--- config.mk ---
export PLATFORM = asap7
export DESIGN_NAME = alu_request_arbiter
export DESIGN_NICKNAME = d
export VERILOG_FILES = /design/src/rtl/alu_request_arbiter.sv
export SDC_FILE = /design/constraint.sdc
export NUM_CORES = 1
export LEC_CHECK = 0
export ABC_AREA = 1
export BUFFER_PORTS_ARGS = -buffer_cell BUFx2_ASAP7_75t_R
export CORE_UTILIZATION = 40
export CORNER = WC
export CTS_CLUSTER_SIZE = 40
export DETAILED_ROUTE_END_ITERATION = 10
export MAX_ROUTING_LAYER = M5
export PLACE_DENSITY_LB_ADDON = 0.05
export SETUP_SLACK_MARGIN = 2.0
export SYNTH_ARGS = -nofsm -noshare
export SYNTH_HDL_FRONTEND = slang
export SYNTH_SLANG_ARGS = --single-unit
--- constraint.sdc ---
# times in ps, capacitances in fF
create_clock -name clk -period 670 [get_ports clk]
set_input_delay 67 -clock clk [delete_from_list [all_inputs] [get_ports clk]]
set_output_delay 67 -clock clk [all_outputs]
set_load 2 [all_outputs]
--- src/rtl/alu_request_arbiter.sv ---
// Two-requester front end for one shared ALU: arbitrates, issues one operation, holds the result until taken.
// Optional macro ALU_ARB_ROUND_ROBIN_EN: alternate winners under contention (default: requester 0 wins).
module alu_request_arbiter (
   input  logic        clk,
   input  logic        reset,
   input  logic [1:0]  req_valid,
   output logic [1:0]  req_ready,
   input  logic [3:0]  req_op_0,
   input  logic [31:0] req_a_0,
   input  logic [31:0] req_b_0,
   input  logic [3:0]  req_op_1,
   input  logic [31:0] req_a_1,
   input  logic [31:0] req_b_1,
   output logic        rsp_valid,
   input  logic        rsp_ready,
   output logic        rsp_id,
   output logic [31:0] rsp_result,
   output logic        rsp_zero,
   output logic        rsp_sign,
   output logic [3:0]  alu_operation,
   output logic [31:0] alu_operand_1,
   output logic [31:0] alu_operand_2,
   input  logic [31:0] alu_result,
   input  logic        alu_zero,
   input  logic        alu_sign,
   output logic [1:0]  state_dbg
);

   // Handshake: a request moves on a rising edge where req_valid[n] & req_ready[n];
   // a response moves on a rising edge where rsp_valid & rsp_ready.
   typedef enum logic [1:0] {
      IDLE = 2'd0,
      EXEC = 2'd1,
      RESP = 2'd2
   } state_t;

   state_t state, state_nxt;
   logic   grant;
   logic   last_grant;
   logic   win;
   logic   accept;

`ifdef ALU_ARB_ROUND_ROBIN_EN
   always_comb begin
      win = (req_valid == 2'b11) ? ~last_grant : (req_valid == 2'b10);
   end
`else
   always_comb begin
      win = (req_valid == 2'b10);
   end
`endif

   always_comb begin
      state_nxt = state;
      req_ready = 2'b00;
      case (state)
         IDLE: begin
            if (req_valid != 2'b00) begin
               req_ready = win ? 2'b10 : 2'b01;
               state_nxt = EXEC;
            end
         end
         EXEC: state_nxt = RESP;
         RESP: begin
            if (rsp_ready) state_nxt = IDLE;
         end
         default: state_nxt = IDLE;
      endcase
   end

   assign accept    = (state == IDLE) && (req_valid != 2'b00);
   assign rsp_valid = (state == RESP);
   assign state_dbg = state;

   always_ff @(posedge clk or posedge reset) begin
      if (reset) state <= IDLE;
      else       state <= state_nxt;
   end

   // Operands stay on the ALU inputs until the next acceptance, not just through EXEC.
   always_ff @(posedge clk or posedge reset) begin
      if (reset) begin
         alu_operation <= 4'd0;
         alu_operand_1 <= 32'd0;
         alu_operand_2 <= 32'd0;
         grant         <= 1'b0;
         last_grant    <= 1'b1;
      end else if (accept) begin
         alu_operation <= win ? req_op_1 : req_op_0;
         alu_operand_1 <= win ? req_a_1  : req_a_0;
         alu_operand_2 <= win ? req_b_1  : req_b_0;
         grant         <= win;
         last_grant    <= win;
      end
   end

   always_ff @(posedge clk or posedge reset) begin
      if (reset) begin
         rsp_id     <= 1'b0;
         rsp_result <= 32'd0;
         rsp_zero   <= 1'b0;
         rsp_sign   <= 1'b0;
      end else if (state == EXEC) begin
         rsp_id     <= grant;
         rsp_result <= alu_result;
         rsp_zero   <= alu_zero;
         rsp_sign   <= alu_sign;
      end
   end

endmodule

==> impl_metrics.ini, run 1 <==
[synth]
synth_cell_types = 14
ys_top_cells_by_area = DFFASRHQNx1, OAI21x1, INVx1
synth_seq_cells = 106
yosys.cell_count.top_type = OAI21x1
syn_avg_cell_area_um2 = 0.125
yosys_warnings = 1
synthArstFlopShare = 1.00
synth_top_cell_area_share = 0.423
synthCells = 758
syn_area_um2 = 94.9
synth_ff_type = DFFASRHQNx1
synth_top_cell_by_area = DFFASRHQNx1
synth_common_cells = OAI21x1, INVx1, DFFASRHQNx1
ys_seq_area_frac = 0.423

[sta]
slew_violations = 0
finalCritPeriodShare = 0.835
relSlewSlack = 0.166
setup_viol = 0
worstMarginPinSlew_ps = 267
fin_crit_ps = 560
hold_viol = 0
rsz0062_at_grt = false
fin_ws_ps = 110
fmax_mhz = 1790
setup_tns_ps = 0
skew_ps = 8.08

[critical_path]
crit_type = flop to output port
cp.arrival_ps = 493
worstPathMaxFanout = 51
required_ps = 603
cp-end-kind = output port
start_kind = flop

[cts]
cts_tree = built
cts_max_level = 3
ctsResizeCount = 0
clk_pin_slew_ps = 58
clock-root-buffer = BUFx4
cts_sinks = 106
clock_path_buffers = 2
insertion_delay_ps = 100
cts_buffers = 9

[global_routing]
grt_pass1_vias = 7525
grt_max_degree = 69
grt_pass1_wl_um = 3810
gr-total-overflow = 0
grtUsageTotal = 0.127

[status]
outcome = completed

[finish]
fin_nets = 1391
regArea_um2 = 40.2
diodes = 0
drive_above_1_share = 0.342
area_growth_pct = 37.5
nFillCells = 1360
multiInputGateArea_um2 = 43.0
instances_no_fill = 1333
finish.utilization = 0.563

[detailed_routing]
drc = 0
routedWlPerCell_um = 1.84
wl_m2_um = 909
dr_total_vias = 7839
routed.top_layer = M5
wl_m4_um = 277
wl_m3_um = 1130
avgViaCountPerCell = 5.88
postRouteAntennaNets = 0
first_iter_violations = 112
first_pass_iters = 4
drt-total-wl_um = 2450

[floorplanning]
chipHeight_um = 17.4
pin_count = 283
rows = 56
dieArea_um2 = 303
initial_utilization = 0.409
core_um2 = 232
die_w_um = 17.4

[power_and_ir_drop]
p_leak_nw = 1160
vdd_drop_max_uv = 2610
power.density_nw_per_um2 = 6490

[placement]
placed_cells = 1217
numPortBuffers = 282
place_hpwl_um = 1710
gp_congestion = 0.574
pre_cts_slack_ps = 172

[worst_hold_path]
min_path_type = primary input to flop

[job]
maxCapViolations = 0
cell type report:
class | instances | area share
Timing Repair Buffer | 396 | 0.224
Clock inverter | 7 | 0.0115
Sequential cell | 106 | 0.308
Tap cell | 112 | 0.0250
Inverter | 176 | 0.0598
Clock buffer | 9 | 0.00704
Tie cell | 106 | 0.0355
Multi-Input combinational cell | 421 | 0.330
critical path, cell delays in order, from the launching register on:
cell	delay, ps
DFFASRHQNx1	123
NAND2x2	41
BUFx5	119
NOR2x1	55
BUFx2	49
worst paths after layout:
kind	cells after the start	to	slack [ps]	start
max	4	req_ready[0]	110	state_dbg[1]$_DFFE_PP0P_
min	5	alu_operand_2[25]$_DFFE_PP0P_	8	req_b_0[25]
max reg2reg	4	grant$_DFFE_PP0P_	261	state_dbg[1]$_DFFE_PP0P_
min reg2reg	1	grant$_DFFE_PP0P_	87	grant$_DFFE_PP0P_
max in group asynchronous	4	rsp_result[18]$_DFFE_PP0P_	450	reset
min in group asynchronous	3	alu_operand_1[28]$_DFFE_PP0P_	21	reset
state kept, by name (all words and copies together), names as in the netlist:
register / cells
rsp_sign: 1
state_dbg: 2
alu_operand_2: 32
rsp_id: 1
rsp_result: 32
rsp_zero: 1
alu_operation: 4
grant: 1
alu_operand_1: 32
through the flow:
| stage | instance area, um2 | hold slack [ps] | total power [mW] |
|---|---|---|---|
| floorplan | 99.5 | 76.4 | 0.630 |
| global placement | 121 | 88.6 | 0.761 |
| detailed placement | 121 | 88.8 | 0.761 |
| CTS | 129 | 0.00691 | 0.854 |
| global route | 131 | 0.130 | 0.886 |
| finish | 131 | 8.00 | 0.847 |
where the power goes:
group	leakage (nW)	switching [mW]	total [mW]	internal, mW
logic	880	0.295	0.483	0.187
clock network	32.4	0.0602	0.0876	0.0273
registers	249	0.0210	0.277	0.255
total	1160	0.376	0.847	0.469
logic make-up after synthesis:
group / synth area share
and+or+nand+nor: 0.169
AOI/OAI and AO/OA: 0.284
other: 0.000461
DFF: 0.423
buffers and inverters: 0.123
cells in the final DEF, fill, tap and decap left out, drive strengths merged:
| master | n |
|---|---|
| NAND2 | 72 |
| AND3 | 34 |
| NOR2 | 74 |
| DFFASRHQN | 106 |
| OAI22 | 1 |
| INV | 180 |
| OAI21 | 204 |
| OR3 | 1 |
| CKINVDC | 3 |
| BUF | 405 |
| AO21 | 35 |
| TIEHI | 106 |
metal layers:
layer | track usage | up-vias
M3 | 0.189 | 453
M5 | 0.0325 | 0
M6 | - | 0
M7 | - | -
M1 | - | 3132
M2 | 0.214 | 4098
M4 | 0.0450 | 156
repair_timing:
action,4_1_cts,5_1_grt
setup buffers,0,0
setup endpoints to repair,0,0
endpoints found under the hold margin,81,20
hold buffers,80,20
Note: power is estimated with default switching activity, not from simulation.
==> inputs of run 2 (changes only) <==
==> constraint.sdc (replaced) <==
# times in ps, capacitances in fF
create_clock -name clk -period 560 [get_ports clk]
set_input_delay 56 -clock clk [delete_from_list [all_inputs] [get_ports clk]]
set_output_delay 56 -clock clk [all_outputs]
set_load 2 [all_outputs]
==> run 2 against run 1 <==
  * Total power grew 28%
  * Routed wire length grew 4.5%
  * Non-clock buffer count grew 104
  * Worst hold slack lost 5.9 ps
  * Clock power grew 19%
  * Via count grew 7.7%
  * Highest routed layer unchanged
==> impl_metrics.ini, run 2 (same netlist as run 1, synthesis figures left out) <==
[status]
outcome = completed

[critical_path]
required_ps = 504
worstPathMaxFanout = 45
rr_worst_depth = 3
cp.arrival_ps = 453
cp-end-kind = output port
start_kind = flop
crit_type = flop to output port

[cts]
cts_sinks = 106
clk_pin_slew_ps = 58
cts_buffers = 9
clock-root-buffer = BUFx4
cts_max_level = 3
clock_path_buffers = 2
cts_tree = built
cts_setup_buffers = 0
insertion_delay_ps = 100

[floorplanning]
chipHeight_um = 17.4
dieArea_um2 = 303
pin_count = 283
core_um2 = 232
die_w_um = 17.4
initial_utilization = 0.409
rows = 56

[placement]
gp_congestion = 0.573
numPortBuffers = 282
place_hpwl_um = 1760

[sta]
skew_ps = 6.95
finalCritPeriodShare = 0.910
relSlewSlack = 0.218
rsz0062_at_grt = false
hold_viol = 0
setup_tns_ps = 0
fmax_mhz = 1960
slew_violations = 0
setup_viol = 0
fin_crit_ps = 509
worstMarginPinSlew_ps = 250

[global_routing]
grtUsageTotal = 0.136
gr-total-overflow = 0
grt_max_degree = 69
grt_pass1_wl_um = 4090
grt_pass1_vias = 8347

[detailed_routing]
drc = 0
first_pass_iters = 4
first_iter_violations = 129
dr_total_vias = 8439
postRouteAntennaNets = 0
drt-total-wl_um = 2560
avgViaCountPerCell = 5.87
routedWlPerCell_um = 1.78

[worst_hold_path]
hold_path_depth = 5
min_path_type = primary input to flop

[finish]
layout_commonest_cell = BUFx2
fin_nets = 1495
reg_top3 = alu_operand_1 (32), alu_operand_2 (32), rsp_result (32)
mostFrequentLayoutCells = BUFx2, OAI21x1, INVx1
nFillCells = 1416
diodes = 0
area_growth_pct = 45.9
drive_above_1_share = 0.394
finish.utilization = 0.597

[job]
maxCapViolations = 0

[power_and_ir_drop]
vdd_drop_max_uv = 3850
p_leak_nw = 1270
power.density_nw_per_um2 = 7800
-- run 2: cell count changes in the layout (fill, tap and decap cells not counted), sizes merged --
cell     before  now
INV         180  179
CKINVDC       3    4
BUF         405  509
-- run 2: final cells by class --
cell class                 count  area (um2)  area share
multi-input combinational    421        43.0       0.311
sequential                   106        40.2       0.290
tap                          112        3.27      0.0236
clock inverter                 7        1.68      0.0121
tie                          106        4.64      0.0335
inverter                     176        7.80      0.0563
timing repair buffer         500        37.0       0.267
clock buffer                   9       0.919     0.00663
-- run 2: where the power goes --
| group | internal (mW) | total (mW) | switching (mW) | leakage [nW] |
|---|---|---|---|---|
| clock | 0.0323 | 0.104 | 0.0715 | 31.5 |
| combinational | 0.272 | 0.645 | 0.372 | 990 |
| sequential | 0.306 | 0.331 | 0.0253 | 249 |
-- run 2: timing repair --
action,CTS,global route
hold buffers,202,1
endpoints found under the hold margin,114,1
resized for setup,0,1
endpoints found under the setup margin,0,1
-- run 2: metrics by stage --
| step | cell area, um2 | setup WS, ps | instances | hold WS [ps] | total power, mW |
|---|---|---|---|---|---|
| detailed placement | 121 | 144 | 1218 | 89.3 | 0.912 |
| CTS | 138 | 20.2 | 1436 | 0.0700 | 1.08 |
| finish | 139 | 50.7 | 1437 | 2.10 | 1.08 |
| global route | 139 | 26.0 | 1437 | 0.259 | 1.13 |
| floorplan | 99.5 | 5.45 | 863 | 65.4 | 0.754 |
| global placement | 121 | 146 | 1218 | 90.6 | 0.911 |
-- run 2: per-layer routing --
layer / routed length, um / part of all wire / global-route usage
M2: 933 / 0.36 / 0.235
M3: 1190 / 0.47 / 0.201
M7: 0 / 0 / -
M6: 0 / 0 / -
M4: 291 / 0.11 / 0.0398
M5: 141 / 0.055 / 0.0389
-- run 2: final timing paths --
| path | from | endpoint | slack, ps |
|---|---|---|---|
| hold reg to reg | grant$_DFFE_PP0P_ | grant$_DFFE_PP0P_ | 89 |
| hold / removal | req_b_0[15] | alu_operand_2[15]$_DFFE_PP0P_ | 2 |
| setup reg to reg | state_dbg[1]$_DFFE_PP0P_ | rsp_result[29]$_DFFE_PP0P_ | 145 |
| max in group asynchronous | reset | rsp_result[24]$_DFFE_PP0P_ | 375 |
| min in group asynchronous | reset | alu_operation[0]$_DFFE_PP0P_ | 17 |
| setup / recovery | state_dbg[1]$_DFFE_PP0P_ | req_ready[0] | 51 |
-- run 2: critical path: stages (launching register included) --
cell,delay [ps]
DFFASRHQNx1,122
NAND2x2,43
BUFx6f,85
NOR2x1,49
BUFx2,46
==> inputs of run 3 (changes only) <==
--- a/config.mk
+++ b/config.mk
@@ -12,7 +12,7 @@
 export CTS_CLUSTER_SIZE = 40
 export DETAILED_ROUTE_END_ITERATION = 10
 export MAX_ROUTING_LAYER = M5
-export PLACE_DENSITY_LB_ADDON = 0.05
+export PLACE_DENSITY = 0.68
 export SETUP_SLACK_MARGIN = 2.0
 export SYNTH_ARGS = -nofsm -noshare
 export SYNTH_HDL_FRONTEND = slang
==> run 3 against run 2 <==
  * Via count shrank 0.15%
  * Sequential cell count unchanged
  * Core utilization about the same
  * Largest power group unchanged
  * Highest routed layer unchanged
==> impl_metrics.ini, run 3 (same netlist as run 1, synthesis figures left out) <==
[sta]
fin_ws_ps = 56.2
relSlewSlack = 0.231
setup_viol = 0
worstMarginPinSlew_ps = 246
setup_tns_ps = 0
slew_violations = 0
hold_viol = 0
skew_ps = 7.68
finalCritPeriodShare = 0.900
fin_crit_ps = 504
rsz0062_at_grt = false
fmax_mhz = 1990

[cts]
insertion_delay_ps = 101
clk_pin_slew_ps = 53
cts_buffers = 9
cts_hold_buf = 189
cts_sinks = 106
clock-root-buffer = BUFx4
cts_tree = built
ctsResizeCount = 0
cts_setup_buffers = 0
cts_max_level = 3
clock_path_buffers = 2

[floorplanning]
rows = 56
pin_count = 283
dieArea_um2 = 303
chipHeight_um = 17.4
die_w_um = 17.4
core_um2 = 232
initial_utilization = 0.409

[placement]
gp_congestion = 0.610
place_area_um2 = 121
numPortBuffers = 282
pre_cts_slack_ps = 140
place_hpwl_um = 1780

[critical_path]
worst_path_dominant_cell_family = buffers and inverters
required_ps = 504
start_kind = flop
worstPathMaxFanout = 37
cp.arrival_ps = 448
rr_worst_depth = 6
r2r_start = state_dbg[1]$_DFFE_PP0P_
slowest_stage = DFFASRHQNx1
crit_top_cell = BUFx2
cp-end-kind = output port
crit_type = flop to output port
timing.rr.end = alu_operand_1[1]$_DFFE_PP0P_
cp_num_buf_inv = 3
slowest_delay_ps = 121
rrSetupSlack_ps = 112
path_cells = INVx2 > BUFx2 > NOR2x1 > BUFx2

[worst_hold_path]
min_path_type = primary input to flop
holdCritStartpoint = req_b_0[6]
hold_path_depth = 5
hold_path_end = alu_operand_2[6]$_DFFE_PP0P_

[finish]
nFillCells = 1274
area_growth_pct = 46.0
regArea_um2 = 40.2
stdcell_area_um2 = 139
fin_nets = 1501
finish.utilization = 0.598
diodes = 0
mostFrequentLayoutCells = BUFx2, OAI21x1, INVx1
drive_above_1_share = 0.397
reg_top3 = alu_operand_1 (32), alu_operand_2 (32), rsp_result (32)
multiInputGateArea_um2 = 43.0
layout_commonest_cell = BUFx2

[status]
outcome = completed

[global_routing]
grt_max_degree = 69
gr-total-overflow = 0
grtUsageTotal = 0.135
grt_pass1_vias = 8288
grt_pass1_wl_um = 4070

[detailed_routing]
postRouteAntennaNets = 0
drt-total-wl_um = 2590
drc = 0
dr_total_vias = 8426
first_pass_iters = 4
avgViaCountPerCell = 5.84
routedWlPerCell_um = 1.79
first_iter_violations = 137

[power_and_ir_drop]
p_leak_nw = 1280
vdd_drop_max_uv = 3790
power.density_nw_per_um2 = 7800
p_total_mw = 1.08

[job]
maxCapViolations = 0
-- run 3: cell type report --
class,count,area share
Timing Repair Buffer,506,0.270
Inverter,176,0.0563
Tap cell,112,0.0236
Tie cell,106,0.0335
Clock buffer,9,0.00663
Multi-Input combinational cell,421,0.310
Clock inverter,7,0.00915
Sequential cell,106,0.290
-- run 3: worst max path at each step --
stage / from / endpoint / slack, ps / depth (start not counted)
global route: state_dbg[0]$_DFFE_PP0P_ / rsp_valid / 37 / 4
CTS: state_dbg[0]$_DFFE_PP0P_ / rsp_valid / 55 / 4
floorplan: reset / alu_operand_1[0]$_DFFE_PP0P_ / 5 / 1
detailed placement: req_valid[0] / req_ready[1] / 140 / 6
global placement: req_valid[0] / req_ready[1] / 139 / 6
finish: state_dbg[0]$_DFFE_PP0P_ / rsp_valid / 56 / 4
-- run 3: report_power, final --
part / switching (mW) / internal (mW) / leakage (nW)
Combinational: 0.373 / 0.272 / 996
Clock: 0.0707 / 0.0322 / 32.2
Sequential: 0.0258 / 0.306 / 249
Total: 0.470 / 0.610 / 1280
-- run 3: stage by stage --
| step | hold slack [ps] | instances |
|---|---|---|
| 6_report | 1.93 | 1443 |
| 5_1_grt | 0.0711 | 1443 |
| 4_1_cts | 0.154 | 1425 |
| 3_5_place_dp | 87.7 | 1220 |
| 3_3_place_gp | 87.9 | 1220 |
| 2_1_floorplan | 65.4 | 863 |
-- run 3: worst register-to-register path: stages, from the launching register on --
cell         delay, ps
DFFASRHQNx1        123
NAND2x2             41
BUFx6f              70
BUFx3              100
OAI21x1             38
OAI21x1             19
BUFx2               30
-- run 3: routing by layer --
layer | track usage | routed length (um) | up-vias
M7 | - | 0 | -
M6 | - | 0 | 0
M5 | 0.0382 | 145 | 0
M4 | 0.0358 | 274 | 156
M3 | 0.209 | 1270 | 497
M2 | 0.224 | 896 | 4421
M1 | - | - | 3352
